The PDK used here is ASAP7 with modified .lib files: the timing, capacitance and power values were changed, while the .lef, .gds and wire RC files are unchanged. All results below are for the modified .lib, and differ from what the original PDK gives.

$ cat src/rtl/game_round_sequencer.sv
// Round controller for the number-guessing game: arms rounds, captures guesses,
// enforces the tick timeout, scores by distance and declares the match champion.
module game_round_sequencer #(
  parameter int SIZE            = 6,
  parameter int TICKS_PER_ROUND = 50,
  parameter int WIN_SCORE       = 3
) (
  input  logic            Clock,
  input  logic            Reset,
  input  logic            Start,
  input  logic            Tick,
  input  logic            Target_Valid,
  input  logic [SIZE-1:0] Target_Num,
  input  logic            First_Valid,
  input  logic [SIZE-1:0] First_Num,
  input  logic            Second_Valid,
  input  logic [SIZE-1:0] Second_Num,
  output logic [SIZE-1:0] Latched_Target,
  output logic [SIZE-1:0] Latched_First,
  output logic [SIZE-1:0] Latched_Second,
  output logic            Eval,
  output logic [1:0]      Round_Result,
  output logic            Round_Done,
  output logic [3:0]      Score_First,
  output logic [3:0]      Score_Second,
  output logic [7:0]      Round_Count,
  output logic            Match_Over,
  output logic [1:0]      Champion,
  output logic            Busy
);

  typedef enum logic [2:0] {
    IDLE, LOAD, COLLECT, EVAL, RESULT, DONE
  } state_t;

  state_t          state;
  logic [7:0]      tick_cnt;
  logic            got_first;
  logic            got_second;
  logic [SIZE-1:0] d_first;
  logic [SIZE-1:0] d_second;
  logic [1:0]      result;
  logic            timeout;

  assign timeout = Tick && (tick_cnt == 8'(TICKS_PER_ROUND - 1));

  // Larger minus smaller, so the distance never wraps.
  assign d_first  = (Latched_First >= Latched_Target) ?
                    Latched_First - Latched_Target :
                    Latched_Target - Latched_First;
  assign d_second = (Latched_Second >= Latched_Target) ?
                    Latched_Second - Latched_Target :
                    Latched_Target - Latched_Second;

  always_comb begin
    result = 2'b00;
    unique case ({got_first, got_second})
      2'b10: result = 2'b10;
      2'b01: result = 2'b01;
      2'b00: result = 2'b00;
      2'b11: begin
        if (d_first < d_second)      result = 2'b10;
        else if (d_second < d_first) result = 2'b01;
        else                         result = 2'b11;
      end
      default: result = 2'b00;
    endcase
  end

  always_ff @(posedge Clock) begin
    if (!Reset) begin
      state          <= IDLE;
      tick_cnt       <= '0;
      got_first      <= 1'b0;
      got_second     <= 1'b0;
      Latched_Target <= '0;
      Latched_First  <= '0;
      Latched_Second <= '0;
      Eval           <= 1'b0;
      Round_Result   <= 2'b00;
      Round_Done     <= 1'b0;
      Score_First    <= '0;
      Score_Second   <= '0;
      Round_Count    <= '0;
      Match_Over     <= 1'b0;
      Champion       <= 2'b00;
      Busy           <= 1'b0;
    end else begin
      Eval       <= 1'b0;
      Round_Done <= 1'b0;
      unique case (state)
        IDLE: begin
          if (Start) begin
            Score_First  <= '0;
            Score_Second <= '0;
            Round_Count  <= '0;
            Busy         <= 1'b1;
            state        <= LOAD;
          end
        end
        LOAD: begin
          if (Target_Valid) begin
            Latched_Target <= Target_Num;
            tick_cnt       <= '0;
            got_first      <= 1'b0;
            got_second     <= 1'b0;
            state          <= COLLECT;
          end
        end
        COLLECT: begin
          if (First_Valid && !got_first) begin
            Latched_First <= First_Num;
            got_first     <= 1'b1;
          end
          if (Second_Valid && !got_second) begin
            Latched_Second <= Second_Num;
            got_second     <= 1'b1;
          end
          if (Tick)
            tick_cnt <= tick_cnt + 8'd1;
          if ((got_first && got_second) || timeout) begin
            Eval  <= 1'b1;
            state <= EVAL;
          end
        end
        EVAL: begin
          Round_Result <= result;
          if (result == 2'b10)
            Score_First <= Score_First + 4'd1;
          if (result == 2'b01)
            Score_Second <= Score_Second + 4'd1;
          if (Round_Count != 8'hFF)
            Round_Count <= Round_Count + 8'd1;
          Round_Done <= 1'b1;
          state      <= RESULT;
        end
        RESULT: begin
          if (Score_First == 4'(WIN_SCORE)) begin
            Champion   <= 2'b10;
            Match_Over <= 1'b1;
            Busy       <= 1'b0;
            state      <= DONE;
          end else if (Score_Second == 4'(WIN_SCORE)) begin
            Champion   <= 2'b01;
            Match_Over <= 1'b1;
            Busy       <= 1'b0;
            state      <= DONE;
          end else begin
            state <= LOAD;
          end
        end
        DONE: begin
          if (Start) begin
            Score_First  <= '0;
            Score_Second <= '0;
            Round_Count  <= '0;
            Champion     <= 2'b00;
            Match_Over   <= 1'b0;
            Busy         <= 1'b1;
            state        <= LOAD;
          end
        end
        default: state <= IDLE;
      endcase
    end
  end

endmodule

$ cat config.mk
export PLATFORM = asap7
export DESIGN_NAME = game_round_sequencer
export DESIGN_NICKNAME = d
export VERILOG_FILES = /design/src/rtl/game_round_sequencer.sv
export SDC_FILE = /design/constraint.sdc
export NUM_CORES = 1
export LEC_CHECK = 0
export ABC_AREA = 1
export BUFFER_PORTS_ARGS = -buffer_cell BUFx4_ASAP7_75t_R
export CORE_MARGIN = 3
export CORE_UTILIZATION = 45
export CORNER = WC
export CTS_BUF_LIST = BUFx8_ASAP7_75t_R
export DETAILED_ROUTE_END_ITERATION = 12
export MAX_ROUTING_LAYER = M5
export PLACE_DENSITY = 0.69
export SLEW_MARGIN = 20
export SYNTH_ARGS = -nofsm -noshare
export SYNTH_HDL_FRONTEND = slang
export SYNTH_SLANG_ARGS = --single-unit
export WC_NLDM_LIB_FILES = /design/modified/asap7sc7p5t_AO_RVT_SS_nldm_211120.lib /design/modified/asap7sc7p5t_INVBUF_RVT_SS_nldm_220122.lib /design/modified/asap7sc7p5t_OA_RVT_SS_nldm_211120.lib /design/modified/asap7sc7p5t_SIMPLE_RVT_SS_nldm_211120.lib /design/modified/asap7sc7p5t_SEQ_RVT_SS_nldm_220123.lib
$ cat constraint.sdc
# times in ps, capacitances in fF
create_clock -name Clock -period 860 [get_ports Clock]
set_input_delay 129 -clock Clock [delete_from_list [all_inputs] [get_ports Clock]]
set_output_delay 129 -clock Clock [all_outputs]
set_load 5 [all_outputs]
$ cat asap7_excerpts/config.mk
# From asap7/config.mk (excerpt)
# A value set with ?= is a default, which the design's own settings replace.
export DONT_USE_CELLS          = *x1p*_ASAP7* *xp*_ASAP7*
export DONT_USE_CELLS          += SDF* ICG*
export PLACE_DENSITY ?= 0.60
export MIN_ROUTING_LAYER       ?= M2
export MIN_CLK_ROUTING_LAYER   ?= M4
export MAX_ROUTING_LAYER       ?= M7
$ cat asap7_excerpts/tech.lef
# From asap7/lef/asap7_tech_1x_201209.lef (excerpt)
LAYER M1
  TYPE ROUTING ;
  DIRECTION VERTICAL ;
  PITCH 0.036 ;
  WIDTH 0.018 ;
END M1
LAYER M2
  TYPE ROUTING ;
  DIRECTION HORIZONTAL ;
  WIDTH 0.018 ;
  PITCH 0.045 0.036 ;
END M2
LAYER M3
  TYPE ROUTING ;
  DIRECTION VERTICAL ;
  PITCH 0.036 ;
  WIDTH 0.018 ;
END M3
LAYER M4
  TYPE ROUTING ;
  DIRECTION HORIZONTAL ;
  PITCH 0.048 ;
  WIDTH 0.024 ;
END M4
LAYER M5
  TYPE ROUTING ;
  DIRECTION VERTICAL ;
  PITCH 0.048 ;
  WIDTH 0.024 ;
END M5
LAYER M6
  TYPE ROUTING ;
  DIRECTION HORIZONTAL ;
  PITCH 0.064 ;
  WIDTH 0.032 ;
END M6
LAYER M7
  TYPE ROUTING ;
  DIRECTION VERTICAL ;
  PITCH 0.064 ;
  WIDTH 0.032 ;
  TYPE ROUTING ;
  DIRECTION VERTICAL ;
END M7
# From asap7/lef/asap7sc7p5t_28_R_1x_220121a.lef (excerpt)
SITE asap7sc7p5t
  CLASS CORE ;
  SIZE 0.054 BY 0.270 ;
END asap7sc7p5t
$ cat asap7_excerpts/setRC.tcl
# From asap7/setRC.tcl (excerpt)
# kohm/um and fF/um, for estimates until the routed wires are extracted.
set_layer_rc -layer M2 -resistance 4.62311E-02 -capacitance 1.84542E-01
set_layer_rc -layer M3 -resistance 3.63251E-02 -capacitance 1.53955E-01
set_layer_rc -layer M4 -resistance 2.03083E-02 -capacitance 1.89434E-01
set_layer_rc -layer M5 -resistance 1.93005E-02 -capacitance 1.71593E-01
set_layer_rc -layer M6 -resistance 1.18619E-02 -capacitance 1.76146E-01
set_layer_rc -layer M7 -resistance 1.25311E-02 -capacitance 1.47030E-01
set_wire_rc -signal -resistance 3.23151E-02 -capacitance 1.73323E-01
set_wire_rc -clock -resistance 5.13971E-02 -capacitance 1.44549E-01
$ cat asap7_excerpts/modified/cells.lib
/* Modified .lib (not the original ASAP7 values) */
/* An excerpt, not the whole library; the values are the modified ones that the flow read. Cells:
   for some kinds of gate, the type with the most total area after synthesis of run 1. Some cells of
   the worst setup path after synthesis of run 1 are included. Some of that path's arcs have their
   delay table, with only the index points near the path's slews and loads. Where several tables fit
   an arc's edges, the slowest sets its delay; tables that set no delay on this path are left out.
   Further tables are examples, with their first few index points only. All files have the units and
   conditions of the first. Everything else is left out. */
/* /design/modified/asap7sc7p5t_AO_RVT_SS_nldm_211120.lib (modified) */
library (asap7sc7p5t_AO_RVT_SS_nldm_211120) {
  delay_model : table_lookup;
  capacitive_load_unit (1,ff);
  leakage_power_unit : "1pW";
  time_unit : "1ps";
  voltage_unit : "1V";
  input_threshold_pct_fall : 50;
  input_threshold_pct_rise : 50;
  nom_voltage : 0.63;
  output_threshold_pct_fall : 50;
  output_threshold_pct_rise : 50;
  slew_lower_threshold_pct_fall : 10;
  slew_lower_threshold_pct_rise : 10;
  slew_upper_threshold_pct_fall : 90;
  slew_upper_threshold_pct_rise : 90;
  lu_table_template (delay_template_7x7_x1) {
    variable_1 : input_net_transition;
    variable_2 : total_output_net_capacitance;
  }
  cell (AO21x1_ASAP7_75t_R) {
    area : 0.08748;
    leakage_power () {
      value : 1659.39;
    }
    pin (Y) {
      direction : output;
      function : "(A1 * A2) + (B)";
      max_capacitance : 46.08;
      timing () {
        related_pin : "A1";
        timing_sense : positive_unate;
        timing_type : combinational;
        cell_rise (delay_template_7x7_x1) {
          index_1 ("5, 10");
          index_2 ("0.72, 1.44");
          values ( \
            "38.5127, 46.708", \
            "40.4835, 48.6837" \
          );
        }
      }
    }
    pin (A1) {
      direction : input;
      capacitance : 0.663713;
    }
    pin (A2) {
      direction : input;
      capacitance : 0.681445;
    }
    pin (B) {
      direction : input;
      capacitance : 0.682592;
    }
  }
}
/* /design/modified/asap7sc7p5t_INVBUF_RVT_SS_nldm_220122.lib (modified) */
library (asap7sc7p5t_INVBUF_RVT_SS_nldm_211120) {
  lu_table_template (delay_template_7x7_x1) {
    variable_1 : input_net_transition;
    variable_2 : total_output_net_capacitance;
  }
  cell (BUFx2_ASAP7_75t_R) {
    area : 0.0729;
    leakage_power () {
      value : 4167.84;
    }
    pin (Y) {
      direction : output;
      function : "A";
      max_capacitance : 92.16;
      timing () {
        related_pin : "A";
        timing_sense : positive_unate;
        timing_type : combinational;
        cell_rise (delay_template_7x7_x1) {
          index_1 ("5, 10, 20");
          index_2 ("1.44, 2.88");
          values ( \
            "23.919, 29.1107", \
            "25.7781, 30.9931", \
            "29.2991, 34.467" \
          );
        }
      }
    }
    pin (A) {
      direction : input;
      capacitance : 0.714165;
    }
  }
  cell (INVx1_ASAP7_75t_R) {
    area : 0.04374;
    leakage_power () {
      value : 1074.88;
    }
    pin (Y) {
      direction : output;
      function : "!A";
      max_capacitance : 46.08;
    }
    pin (A) {
      direction : input;
      capacitance : 0.584554;
    }
  }
  cell (INVx8_ASAP7_75t_R) {
    area : 0.1458;
    pin (Y) {
      direction : output;
      function : "!A";
      max_capacitance : 368.64;
      timing () {
        related_pin : "A";
        timing_sense : negative_unate;
        timing_type : combinational;
        cell_rise (delay_template_7x7_x1) {
          index_1 ("80, 160");
          index_2 ("5.76, 11.52");
          values ( \
            "33.2582, 45.7656", \
            "43.3941, 60.3967" \
          );
        }
      }
    }
    pin (A) {
      direction : input;
      capacitance : 4.31663;
    }
  }
}
/* /design/modified/asap7sc7p5t_OA_RVT_SS_nldm_211120.lib (modified) */
library (asap7sc7p5t_OA_RVT_SS_nldm_211120) {
  lu_table_template (delay_template_7x7_x1) {
    variable_1 : input_net_transition;
    variable_2 : total_output_net_capacitance;
  }
  cell (OAI21x1_ASAP7_75t_R) {
    area : 0.11664;
    leakage_power () {
      value : 3035.64;
    }
    pin (Y) {
      direction : output;
      function : "(!A1 * !A2) + (!B)";
      max_capacitance : 46.08;
      timing () {
        related_pin : "B";
        timing_sense : negative_unate;
        timing_type : combinational;
        when : "(!A1 * A2)";
        cell_fall (delay_template_7x7_x1) {
          index_1 ("80, 160");
          index_2 ("0.72, 1.44");
          values ( \
            "33.741, 41.0732", \
            "44.9219, 54.6908" \
          );
        }
      }
    }
    pin (A1) {
      direction : input;
      capacitance : 0.966546;
    }
    pin (A2) {
      direction : input;
      capacitance : 0.821905;
    }
    pin (B) {
      direction : input;
      capacitance : 1.09751;
    }
  }
}
/* /design/modified/asap7sc7p5t_SIMPLE_RVT_SS_nldm_211120.lib (modified) */
library (asap7sc7p5t_SIMPLE_RVT_SS_nldm_211120) {
  lu_table_template (delay_template_7x7_x1) {
    variable_1 : input_net_transition;
    variable_2 : total_output_net_capacitance;
  }
  power_lut_template (power_template_7x7_x1) {
    variable_1 : input_transition_time;
    variable_2 : total_output_net_capacitance;
  }
  cell (AND3x1_ASAP7_75t_R) {
    area : 0.08748;
    leakage_power () {
      value : 2879.9;
    }
    pin (Y) {
      direction : output;
      function : "(A * B * C)";
      max_capacitance : 46.08;
      timing () {
        related_pin : "A";
        timing_sense : positive_unate;
        timing_type : combinational;
        cell_rise (delay_template_7x7_x1) {
          index_1 ("5, 10, 20");
          index_2 ("0.72, 1.44");
          values ( \
            "50.4863, 59.6705", \
            "52.392, 61.522", \
            "56.7603, 65.9172" \
          );
        }
      }
    }
    pin (A) {
      direction : input;
      capacitance : 0.510261;
    }
    pin (B) {
      direction : input;
      capacitance : 0.475354;
    }
    pin (C) {
      direction : input;
      capacitance : 0.474619;
    }
  }
  cell (MAJx2_ASAP7_75t_R) {
    area : 0.13122;
    leakage_power () {
      value : 3551.66;
    }
    pin (Y) {
      direction : output;
      function : "(A * B) + (A * C) + (B * C)";
      max_capacitance : 92.16;
      timing () {
        related_pin : "A";
        timing_sense : positive_unate;
        timing_type : combinational;
        cell_rise (delay_template_7x7_x1) {
          index_1 ("5, 10");
          index_2 ("1.44, 2.88");
          values ( \
            "42.1743, 50.0073", \
            "44.2031, 52.0143" \
          );
        }
      }
    }
    pin (A) {
      direction : input;
      capacitance : 0.561439;
    }
    pin (B) {
      direction : input;
      capacitance : 1.05669;
    }
    pin (C) {
      direction : input;
      capacitance : 0.891447;
    }
  }
  cell (NAND2x1_ASAP7_75t_R) {
    area : 0.08748;
    leakage_power () {
      value : 1897.01;
    }
    pin (Y) {
      direction : output;
      function : "(!A) + (!B)";
      max_capacitance : 46.08;
      timing () {
        related_pin : "A";
        timing_sense : negative_unate;
        timing_type : combinational;
        cell_rise (delay_template_7x7_x1) {
          index_1 ("5, 10, 20");
          index_2 ("0.72, 1.44");
          values ( \
            "14.4924, 19.0877", \
            "16.0842, 20.719", \
            "19.5093, 24.116" \
          );
        }
      }
      internal_power () {
        related_pin : "B";
        rise_power (power_template_7x7_x1) {
          index_1 ("5, 10, 20");
          index_2 ("0.72, 1.44, 2.88");
          values ( \
            "0.162576, 0.167661, 0.17136", \
            "0.155899, 0.162266, 0.166676", \
            "0.150714, 0.154148, 0.160578" \
          );
        }
      }
    }
    pin (A) {
      direction : input;
      capacitance : 0.980393;
    }
    pin (B) {
      direction : input;
      capacitance : 0.979911;
    }
  }
  cell (NOR2x1_ASAP7_75t_R) {
    area : 0.08748;
    leakage_power () {
      value : 2393.98;
    }
    pin (Y) {
      direction : output;
      function : "(!A * !B)";
      max_capacitance : 46.08;
      timing () {
        related_pin : "B";
        timing_sense : negative_unate;
        timing_type : combinational;
        cell_fall (delay_template_7x7_x1) {
          index_1 ("40, 80, 160");
          index_2 ("0.72, 1.44, 2.88");
          values ( \
            "18.126, 22.7055, 29.8581", \
            "24.5466, 30.9942, 40.8098", \
            "33.8261, 42.6207, 56.4527" \
          );
        }
      }
      internal_power () {
        related_pin : "B";
        rise_power (power_template_7x7_x1) {
          index_1 ("5, 10");
          index_2 ("0.72, 1.44");
          values ( \
            "0.137879, 0.139885", \
            "0.134182, 0.136589" \
          );
        }
      }
    }
    pin (A) {
      direction : input;
      capacitance : 0.940205;
    }
    pin (B) {
      direction : input;
      capacitance : 0.955654;
    }
  }
  cell (NOR2x2_ASAP7_75t_R) {
    area : 0.1458;
    pin (Y) {
      direction : output;
      function : "(!A * !B)";
      max_capacitance : 92.16;
      timing () {
        related_pin : "A";
        timing_sense : negative_unate;
        timing_type : combinational;
        cell_fall (delay_template_7x7_x1) {
          index_1 ("40, 80, 160");
          index_2 ("1.44, 2.88");
          values ( \
            "20.6657, 24.831", \
            "28.4621, 34.0479", \
            "39.5631, 47.142" \
          );
        }
      }
    }
    pin (A) {
      direction : input;
      capacitance : 1.81013;
    }
    pin (B) {
      direction : input;
      capacitance : 1.92722;
    }
  }
  cell (OR4x1_ASAP7_75t_R) {
    area : 0.10206;
    leakage_power () {
      value : 2179.52;
    }
    pin (Y) {
      direction : output;
      function : "(A) + (B) + (C) + (D)";
      max_capacitance : 46.08;
      timing () {
        related_pin : "A";
        timing_sense : positive_unate;
        timing_type : combinational;
        cell_rise (delay_template_7x7_x1) {
          index_1 ("5, 10");
          index_2 ("0.72, 1.44");
          values ( \
            "28.4198, 35.614", \
            "31.1825, 38.378" \
          );
        }
      }
    }
    pin (A) {
      direction : input;
      capacitance : 0.526289;
    }
    pin (B) {
      direction : input;
      capacitance : 0.484386;
    }
    pin (C) {
      direction : input;
      capacitance : 0.48056;
    }
    pin (D) {
      direction : input;
      capacitance : 0.498699;
    }
  }
  cell (XOR2x2_ASAP7_75t_R) {
    area : 0.16038;
    leakage_power () {
      value : 4673.97;
    }
    pin (Y) {
      direction : output;
      function : "(A * !B) + (!A * B)";
      max_capacitance : 92.16;
      timing () {
        related_pin : "A";
        timing_sense : positive_unate;
        timing_type : combinational;
        when : "!B";
        cell_rise (delay_template_7x7_x1) {
          index_1 ("5, 10, 20");
          index_2 ("1.44, 2.88");
          values ( \
            "37.904, 44.91", \
            "39.5754, 46.5664", \
            "42.4545, 49.4453" \
          );
        }
      }
    }
    pin (A) {
      direction : input;
      capacitance : 1.12685;
    }
    pin (B) {
      direction : input;
      capacitance : 1.19854;
    }
  }
}
/* /design/modified/asap7sc7p5t_SEQ_RVT_SS_nldm_220123.lib (modified) */
library (asap7sc7p5t_SEQ_RVT_SS_nldm_220123) {
  lu_table_template (delay_template_7x7) {
    variable_1 : input_net_transition;
    variable_2 : total_output_net_capacitance;
  }
  power_lut_template (passive_power_template_7x1) {
    variable_1 : input_transition_time;
  }
  cell (DFFHQNx1_ASAP7_75t_R) {
    area : 0.2916;
    leakage_power () {
      value : 6107.59;
    }
    pin (QN) {
      direction : output;
      function : "IQN";
      max_capacitance : 46.08;
      timing () {
        related_pin : "CLK";
        timing_sense : non_unate;
        timing_type : rising_edge;
        cell_fall (delay_template_7x7) {
          index_1 ("5, 10");
          index_2 ("5.76, 11.52, 23.04");
          values ( \
            "135.618, 174.304, 245.079", \
            "137.883, 176.564, 247.328" \
          );
        }
      }
    }
    pin (CLK) {
      direction : input;
      capacitance : 0.460037;
      internal_power () {
        when : "(!D * !QN)";
        fall_power (passive_power_template_7x1) {
          index_1 ("5, 10");
          values ( \
            "0.559614, 0.557007" \
          );
        }
      }
    }
    pin (D) {
      direction : input;
      capacitance : 0.540468;
    }
    ff (IQN,IQNN) {
      clocked_on : "CLK";
      next_state : "!D";
    }
  }
}
The following results are with the modified .lib, not the original.
# Use of the excerpt's cells after synthesis of run 1
# synth_cell_usage
cell_type	n	total_area_um2
DFFHQNx1	55	16.038
NOR2x1	122	10.673
NAND2x1	58	5.074
OAI21x1	41	4.782
INVx1	96	4.199
NOR2x2	16	2.333
BUFx2	24	1.750
AO21x1	18	1.575
AND3x1	17	1.487
XOR2x2	7	1.123
MAJx2	3	0.394
OR4x1	3	0.306
INVx8	1	0.146
other types (18)	119	13.137
total	580	63.015

# Slew, load and delay along the worst setup path after synthesis of run 1
# Ideal clock, no wire load.
# synth_launch
kind	reg-to-reg
launch_clock_arrival_ps	0.0
# synth_arcs
cell_type	pins	edge_in_out	input_transition_ps	load_fF	arc_delay_ps
DFFHQNx1	CLK to QN	rise to fall	0.0	6.20	136.3
INVx8	A to Y	fall to rise	106.2	9.38	45.4
NOR2x1	B to Y	rise to fall	57.1	2.50	32.3
OAI21x1	A1 to Y	fall to rise	40.7	3.87	55.8
NOR2x2	A to Y	rise to fall	83.4	1.91	30.8
OAI21x1	A1 to Y	fall to rise	29.8	3.93	52.3
OAI21x1	B to Y	rise to fall	82.5	1.10	38.0
OAI21x1	B to Y	fall to rise	41.0	4.51	40.9
NOR2x1	B to Y	rise to fall	97.8	0.96	28.9
OAI21x1	A1 to Y	fall to rise	28.9	2.27	39.1
NOR3x1	C to Y	rise to fall	55.9	0.95	30.4
NOR2x1	B to Y	fall to rise	29.2	1.64	22.2
OAI21x1	A2 to Y	rise to fall	35.8	6.61	54.6
NOR2x2	A to Y	fall to rise	85.0	3.82	33.4
NOR2x1	B to Y	rise to fall	40.6	1.23	21.5
NOR3x1	A to Y	fall to rise	39.2	0.54	17.2
# synth_capture
arrival_time_ps	679.1
t_required_ps	822.8
slack_ps	143.8

The following results are with the modified .lib, not the original.
==> impl_metrics.py, run 1 <==
metrics = {
    "route": {
        "wl_m2_um": 491,
        "dr_wl_m4_um": 92,
        "wirelength_um": 1330,
        "route.detailed.drc": 0,
        "viasPerCell": 6.25,
        "first_pass_iters": 4,
        "wl_per_cell_um": 1.85,
        "first_iter_violations": 95,
        "vias": 4494,
        "antenna_left": 0,
        "wl_m3_um": 677,
    },
    "yosys": {
        "synth_warnings": 1,
        "yosys.area.top_type_share_pct": 25.5,
        "synth_largest_area_cell": "DFFHQNx1",
        "synthArstFlopShare_pct": 0,
        "ys_seq_area_share_pct": 25.5,
        "synthTopCellsByArea": "DFFHQNx1, NOR2x1, NAND2x1",
        "ys.flop_type": "DFFHQNx1",
        "synth_most_common_cell": "NOR2x1",
        "ys_ff_latch": 55,
        "synth_cell_type_count": 31,
        "syn_area_per_cell_sq_um": 0.109,
        "yosys-top-cells-count": "NOR2x1, INVx1, NAND2x1",
        "syn-instance-count": 580,
        "synth_area_sq_um": 63.0,
        "syn_nets": 605,
    },
    "timing": {
        "slew_headroom_pct": 44.3,
        "finalCritPeriodShare_pct": 89.2,
        "finalHoldViolCount": 0,
        "maxSlewViolCount": 0,
        "setup_viol": 0,
        "finClkSkew_ps": 4.38,
        "fin_crit_ps": 767,
        "rsz0062_at_grt": "false",
        "hold_slack_ps": 105,
        "max_freq_ghz": 1.30,
        "finalSetupTns_ps": 0,
        "worst_pin_slew_ps": 178,
    },
    "finish": {
        "areaGrowthSynthToFinish_pct": 14.1,
        "n_fill_cell": 728,
        "nets": 659,
        "diodes": 0,
        "layout-drive-gt1-share_pct": 29.6,
    },
    "pwr": {
        "peakVddDrop_mv": 1.36,
        "power.density_nw_per_um2": 4400,
        "power.leakage_nw": 1820,
        "power.total_uw": 316,
    },
    "setup_path": {
        "setup.worst_path.start_class": "register",
        "critPathRequiredTime_ps": 925,
        "cp_top_family": "compound AO/OA/AOI/OAI gates",
        "crit_chain": "INVx8 > NOR2x1 > OAI21x1 > NOR2x2 > OAI21x1 > OAI21x1 > OAI21x1 > INVx3 > NOR2x1 > OAI21x1 > NOR3x1 > NOR2x1 > OAI21x1 > NOR2x2 > NOR2x1 > NOR3x1",
        "cp_slowest_stage_delay_ps": 152,
        "crit_slowest_cell": "DFFHQNx1",
        "rrSetupSlack_ps": 93,
        "end_kind": "register",
        "path_class": "reg -> reg",
        "arrival_ps": 832,
        "path_max_fanout": 6,
        "crit_path_frequent_cell": "OAI21x1",
        "cp.buffers_inverters": 2,
    },
    "clock_tree": {
        "cts_made_buffers": 5,
        "cts_setup_buffers": 0,
        "holdBufCountCts": 0,
        "cts_max_level": 2,
        "tritoncts": "done",
        "cts_resized": 0,
        "cts_root_buffer": "BUFx8",
        "clock-sinks": 55,
        "clk_path_buf_depth": 2,
        "clkTransAtPathRegs_ps": 29,
        "clkLatencyLatePin_ps": 72,
    },
    "placement": {
        "portBuffers": 66,
        "gp_congestion": 0.623,
        "dp.final_hpwl_um": 1150,
    },
    "global_routing": {
        "grt_max_degree": 36,
        "grt_pass1_vias": 4269,
        "grt_first_pass_wirelength_um": 2060,
        "overflow": 0,
        "grtUsageTotal_pct": 6.40,
    },
    "min_path": {
        "min_path_type": "in -> reg",
    },
    "die": {
        "ios": 67,
        "rows": 42,
        "coreArea_sq_um": 133,
        "die_y_um": 17.8,
        "die_x_um": 17.8,
        "initial_core_util_pct": 47.2,
        "die-area_sq_um": 318,
    },
    "run_status": {
        "outcome": "finished, final reports clean",
    },
    "run": {
        "cap_violations": 0,
    },
}
power breakdown:
part | internal, mW | switching, mW | leakage, nW
Sequential | 0.0863 | 0.00739 | 276
Clock | 0.0206 | 0.0206 | 40.2
Combinational | 0.0619 | 0.118 | 1510
Total | 0.169 | 0.146 | 1820
worst reg2reg max path: stages, from the launching register on:
cell and delay, ps:
DFFHQNx1 152, INVx8 40, NOR2x1 33, OAI21x1 63, NOR2x2 34, OAI21x1 59
OAI21x1 42, OAI21x1 43, INVx3 26, NOR2x1 18, OAI21x1 29, NOR3x1 27
NOR2x1 22, OAI21x1 78, NOR2x2 50, NOR2x1 25, NOR3x1 18
layout by cell type, fill, tap and decap left out, types with 7 or more instances in the layout:
cell      Yosys  final
INVx1        96     97
OA21x2       24     24
INVx3         5      7
INVx2        15     15
NOR3x1       17     17
OAI21x1      41     41
AND3x1       17     17
AO21x1       18     18
NAND2x1      58     58
OA211x2      19     19
AND2x2        9      9
DFFHQNx1     55     55
NOR2x2       16     16
NOR2x1      122    122
BUFx4         0     66
XOR2x2        7      7
logic make-up after synthesis:
family | Yosys count | share of synthesized area, %
adder cells (fa/ha/maj) | 3 | 0.625
flip-flops | 55 | 25.5
AND/OR/NAND/NOR | 256 | 40.0
buffers and inverters | 145 | 12.2
AO/OA/AOI/OAI | 112 | 19.4
XOR/XNOR | 9 | 2.29
flip-flops by register name, indices dropped and copies added (netlist names), 2 cells and up:
register        flops
Champion            2
Score_First         4
state               3
Round_Result        2
Latched_First       6
Latched_Target      6
tick_cnt            8
Latched_Second      6
Score_Second        4
Round_Count         8
per-layer routing:
layer  GRT usage, %  up-vias  part of all wire (%)
M3             10.7      162                    51
M4             1.77       64                   6.9
M6                -        0                     0
M1                -     1898                     -
M2             9.58     2370                    37
M7                -        -                     0
M5             1.66        0                   5.0
through the flow:
stage	instances	setup WS [ps]	instance area [sq um]	utilization (%)
2_1_floorplan	580	144	63.0	-
5_1_grt	719	51.3	71.9	53.9
6_report	719	93.1	71.9	53.9
4_1_cts	717	91.3	71.7	53.7
3_3_place_gp	707	103	70.5	52.8
3_5_place_dp	709	97.3	70.7	52.9
path summary, 6_finish.rpt:
check,start,to,cells past startpoint
worst min-delay path,Target_Num[3],Latched_Target[3],2
worst max-delay path,Latched_Target[1],Score_First[2],16
worst min register to register,tick_cnt[7],tick_cnt[7],1
worst max register to register,Latched_Target[1],Score_First[2],16
final cells by class:
class	instances	area [sq um]	area share, %
Clock inverter	3	0.190	0.264
Multi-Input combinational cell	380	39.3	54.6
Sequential cell	55	16.0	22.3
Clock buffer	5	0.875	1.22
Timing Repair Buffer	71	7.12	9.90
Tap cell	84	2.45	3.41
Inverter	121	5.95	8.27
No activity file was read; power rests on OpenSTA's default activity.
==> inputs of run 2 (changes only) <==
--- a/config.mk
+++ b/config.mk
@@ -14,6 +14,7 @@
 export DETAILED_ROUTE_END_ITERATION = 12
 export MAX_ROUTING_LAYER = M5
 export PLACE_DENSITY = 0.69
+export REMOVE_ABC_BUFFERS = 1
 export SLEW_MARGIN = 20
 export SYNTH_ARGS = -nofsm -noshare
 export SYNTH_HDL_FRONTEND = slang
The following results are with the modified .lib, not the original.
==> run 2 against run 1 <==
Net effect: clock power increased by 6.3%; combinational power about the same; final cell count unchanged; via count decreased by 1.8%; non-clock buffer count unchanged; wire length decreased by 4.2%; power increased by 0.41%; clock skew increased by 1.1 ps; design area increased by 0.12%; critical endpoint is now Score_First[0]; largest cell class unchanged; highest routed layer unchanged.
==> impl_metrics.py, run 2 (synthesis results as in run 1) <==
metrics = {
    "timing": {
        "max_freq_ghz": 1.31,
        "finalCritPeriodShare_pct": 88.6,
        "maxSlewViolCount": 0,
        "slew_headroom_pct": 46.1,
        "worst_pin_slew_ps": 172,
        "finClkSkew_ps": 5.44,
        "setup_viol": 0,
        "finalSetupTns_ps": 0,
        "rsz0062_at_grt": "false",
        "finalHoldViolCount": 0,
        "fin_crit_ps": 762,
    },
    "finish": {
        "final_common_cell": "NOR2x1",
        "layout_common_cells": "NOR2x1, INVx1, BUFx4",
        "nets": 659,
        "largest_registers": "Round_Count: 8 flops, tick_cnt: 8 flops",
        "areaGrowthSynthToFinish_pct": 14.2,
        "diodes": 0,
        "layout-drive-gt1-share_pct": 29.8,
    },
    "setup_path": {
        "critPathRequiredTime_ps": 928,
        "end_kind": "register",
        "arrival_ps": 830,
        "r2r_cells": 16,
        "path_class": "reg -> reg",
        "setup.worst_path.start_class": "register",
        "path_max_fanout": 6,
    },
    "pwr": {
        "peakVddDrop_mv": 1.41,
        "power.density_nw_per_um2": 4410,
        "power.total_uw": 318,
        "power.leakage_nw": 1820,
    },
    "route": {
        "antenna_left": 0,
        "viasPerCell": 6.14,
        "wl_per_cell_um": 1.77,
        "first_iter_violations": 64,
        "route.detailed.drc": 0,
        "first_pass_iters": 4,
        "wirelength_um": 1270,
        "vias": 4413,
    },
    "run_status": {
        "outcome": "finished, final reports clean",
    },
    "die": {
        "rows": 42,
        "die_x_um": 17.8,
        "die-area_sq_um": 318,
        "ios": 67,
        "die_y_um": 17.8,
        "coreArea_sq_um": 133,
        "initial_core_util_pct": 47.2,
    },
    "clock_tree": {
        "tritoncts": "done",
        "clkTransAtPathRegs_ps": 30,
        "clk_path_buf_depth": 2,
        "cts_resized": 0,
        "clock-sinks": 55,
        "holdBufCountCts": 0,
        "cts_root_buffer": "BUFx8",
        "cts_setup_buffers": 0,
        "cts_made_buffers": 5,
        "clkLatencyLatePin_ps": 75,
        "cts_max_level": 2,
    },
    "global_routing": {
        "grtUsageTotal_pct": 6.24,
        "overflow": 0,
        "grt_max_degree": 36,
        "grt_first_pass_wirelength_um": 2030,
        "grt_pass1_vias": 4304,
    },
    "placement": {
        "gp_congestion": 0.595,
        "portBuffers": 66,
        "dp.final_hpwl_um": 1100,
    },
    "min_path": {
        "whs_path_depth": 2,
        "min_path_type": "in -> reg",
    },
    "run": {
        "cap_violations": 0,
    },
}
[run 2: layer usage]
layer,up-vias,track usage [%],wire length (um),part of all wire [%]
M1,1898,-,-,-
M2,2313,9.46,489,38
M3,150,10.1,631,50
M4,52,2.59,115,9.0
M5,0,0.996,34,2.7
M6,0,-,0,0
M7,-,-,0,0
[run 2: final timing paths]
check	slack (ps)	to	start
max	98	Score_First[0]	Latched_Target[1]
min	102	Latched_Target[4]	Target_Num[4]
max reg2reg	98	Score_First[0]	Latched_Target[1]
min reg2reg	105	tick_cnt[7]	tick_cnt[7]
[run 2: power breakdown]
group | internal (mW) | switching [mW]
Clock | 0.0214 | 0.0225
Sequential | 0.0863 | 0.00728
Combinational | 0.0619 | 0.116
[run 2: cell type report]
class	instances	area (sq um)
clock buffers	5	0.875
clock inverters	3	0.292
fillers	728	61.5
inverters	121	5.95
multi-input cells	380	39.3
flip-flops and latches	55	16.0
well taps	84	2.45
repair buffers	71	7.10
[run 2: stage by stage]
stage                     util (%)  cell area, sq um  hold slack (ps)  std cells  setup WS, ps
after global placement        52.8              70.5              104        707           108
after global routing          53.9              72.0              101        719          62.9
final                         53.9              72.0              102        719          98.0
after floorplan                  -              61.3             98.6        556           144
after CTS                     53.9              72.0              101        719          94.0
after detailed placement      53.0              70.8              104        711          98.5
[run 2: worst max-delay path, stage by stage, from the launching register on]
cell	delay (ps)
DFFHQNx1	154
INVx8	40
NOR2x1	32
OAI21x1	60
NOR2x2	33
OAI21x1	57
OAI21x1	41
OAI21x1	45
INVx3	27
NOR2x1	18
OAI21x1	28
NOR3x1	24
NOR2x1	20
OAI21x1	78
NOR2x2	50
NOR2x1	25
NOR3x1	18
==> inputs of run 3 (changes only) <==
==> constraint.sdc (replaced) <==
# times in ps, capacitances in fF
create_clock -name Clock -period 888 [get_ports Clock]
set_input_delay 133.2 -clock Clock [delete_from_list [all_inputs] [get_ports Clock]]
set_output_delay 133.2 -clock Clock [all_outputs]
set_load 5 [all_outputs]
The following results are with the modified .lib, not the original.
==> run 3 against run 2 <==
Net effect: critical path depth unchanged; via count down 0.70%; worst setup slack better by 23 ps; global-route usage up 0.25 points; clock skew up 0.57 ps; clock power down 4%; first-iteration DRC count down 13%; register-to-register slack better by 23 ps; core utilization up 0.14 points; critical endpoint unchanged.
==> impl_metrics.py, run 3 (synthesis results as in run 1) <==
metrics = {
    "pwr": {
        "switching_share_pct": 46.0,
        "peakVddDrop_mv": 1.42,
        "p_clk_share_pct": 13.7,
        "intPower_uw": 164,
        "power.total_uw": 307,
        "power.leakage_nw": 1820,
        "power.density_nw_per_um2": 4260,
        "power_frac_seq_pct": 29.6,
        "combPwrFrac_pct": 56.7,
        "p_sw_uw": 142,
    },
    "timing": {
        "slew_headroom_pct": 44.6,
        "finalSetupTns_ps": 0,
        "worst_pin_slew_ps": 177,
        "rsz0062_at_grt": "false",
        "finalHoldViolCount": 0,
        "max_freq_ghz": 1.30,
        "setup_viol": 0,
        "worst_slack_ps": 121,
        "finalCritPeriodShare_pct": 86.3,
        "finClkSkew_ps": 6.00,
        "fin_crit_ps": 767,
        "maxSlewViolCount": 0,
    },
    "clock_tree": {
        "holdBufCountCts": 0,
        "clock-sinks": 55,
        "cts_setup_buffers": 0,
        "cts_resized": 0,
        "cts_max_level": 2,
        "cts_root_buffer": "BUFx8",
        "tritoncts": "done",
        "clkLatencyLatePin_ps": 75,
        "cts_made_buffers": 5,
        "clk_path_buf_depth": 2,
        "clkTransAtPathRegs_ps": 31,
    },
    "setup_path": {
        "path_class": "reg -> reg",
        "crit_chain": "INVx8 > NOR2x1 > OAI21x1 > NOR2x2 > OAI21x1 > OAI21x1 > OAI21x1 > INVx3 > NOR2x1 > OAI21x1 > NOR3x1 > NOR2x1 > OAI21x1 > NOR2x2 > NOR2x1 > NOR3x1",
        "end_kind": "register",
        "cp_top_family": "compound AO/OA/AOI/OAI gates",
        "setup.worst_path.start_class": "register",
        "cp.buffers_inverters": 2,
        "crit_path_frequent_cell": "OAI21x1",
        "crit_slowest_cell": "DFFHQNx1",
        "critPathRequiredTime_ps": 956,
        "arrival_ps": 834,
        "cp_slowest_stage_delay_ps": 155,
        "path_max_fanout": 6,
    },
    "finish": {
        "multi_input_area_sq_um": 39.3,
        "areaGrowthSynthToFinish_pct": 14.5,
        "n_fill_cell": 730,
        "diodes": 0,
        "nets": 659,
        "layout_common_cells": "NOR2x1, INVx1, BUFx4",
        "seqCellArea_sq_um": 16.0,
        "layout-drive-gt1-share_pct": 29.8,
        "final_common_cell": "NOR2x1",
        "largest_registers": "Round_Count: 8 flops, tick_cnt: 8 flops",
    },
    "route": {
        "wl_m3_um": 626,
        "wl_m2_um": 498,
        "wirelength_um": 1280,
        "antenna_left": 0,
        "wl_per_cell_um": 1.78,
        "vias": 4382,
        "first_pass_iters": 4,
        "dr_wl_m4_um": 111,
        "first_iter_violations": 56,
        "viasPerCell": 6.09,
        "route.detailed.drc": 0,
    },
    "placement": {
        "portBuffers": 66,
        "dp_worst_setup_slack_ps": 125,
        "gp_congestion": 0.592,
        "dp.final_hpwl_um": 1110,
    },
    "min_path": {
        "min_path_type": "reg -> reg",
    },
    "global_routing": {
        "grt_first_pass_wirelength_um": 2110,
        "grtUsageTotal_pct": 6.49,
        "grt_pass1_vias": 4294,
        "grt_max_degree": 36,
        "overflow": 0,
    },
    "die": {
        "rows": 42,
        "initial_core_util_pct": 47.2,
        "coreArea_sq_um": 133,
        "ios": 67,
        "die_x_um": 17.8,
        "die-area_sq_um": 318,
        "die_y_um": 17.8,
    },
    "run_status": {
        "outcome": "finished, final reports clean",
    },
    "run": {
        "cap_violations": 0,
    },
}
[run 3: through the flow]
step                utilization (%)  std cells  hold WS, ps  area (sq um)
floorplan                         -        556         98.6          61.3
global placement               52.8        707          104          70.5
detailed placement             52.9        709          104          70.7
CTS                            54.0        717          104          72.0
global route                   54.1        719          103          72.2
finish                         54.1        719          105          72.2
[run 3: layer usage]
metal  vias up  global-route usage, %  share of wire (%)
M4          50                   2.54                8.7
M5           0                   1.13                3.3
M7           -                      -                  0
M6           0                      -                  0
M3         144                   10.1                 49
M1        1898                      -                  -
M2        2290                   10.4                 39
[run 3: final cells by class]
type / count / area share, %
tap: 84 / 3.39
clock buffer: 5 / 1.21
timing repair buffer: 71 / 9.84
sequential: 55 / 22.2
multi-input combinational: 380 / 54.4
clock inverter: 3 / 0.667
inverter: 121 / 8.24
[run 3: worst paths after layout]
check / end / slack, ps / cells past startpoint / start
worst max-delay path: Score_First[0] / 121 / 16 / Latched_Target[1]
worst min-delay path: tick_cnt[7] / 105 / 1 / tick_cnt[7]
worst max register to register: Score_First[0] / 121 / 16 / Latched_Target[1]
worst min register to register: tick_cnt[7] / 105 / 1 / tick_cnt[7]
[run 3: power by group through the flow]
| stage | clock network (mW) | logic (mW) | registers [mW] |
|---|---|---|---|
| after CTS | 0.0432 | 0.176 | 0.0909 |
| after global routing | 0.0450 | 0.186 | 0.0913 |
| after floorplan | 0 | 0.148 | 0.0929 |
| after global placement | 0 | 0.174 | 0.0937 |
| after detailed placement | 0 | 0.176 | 0.0937 |
| final | 0.0422 | 0.174 | 0.0909 |
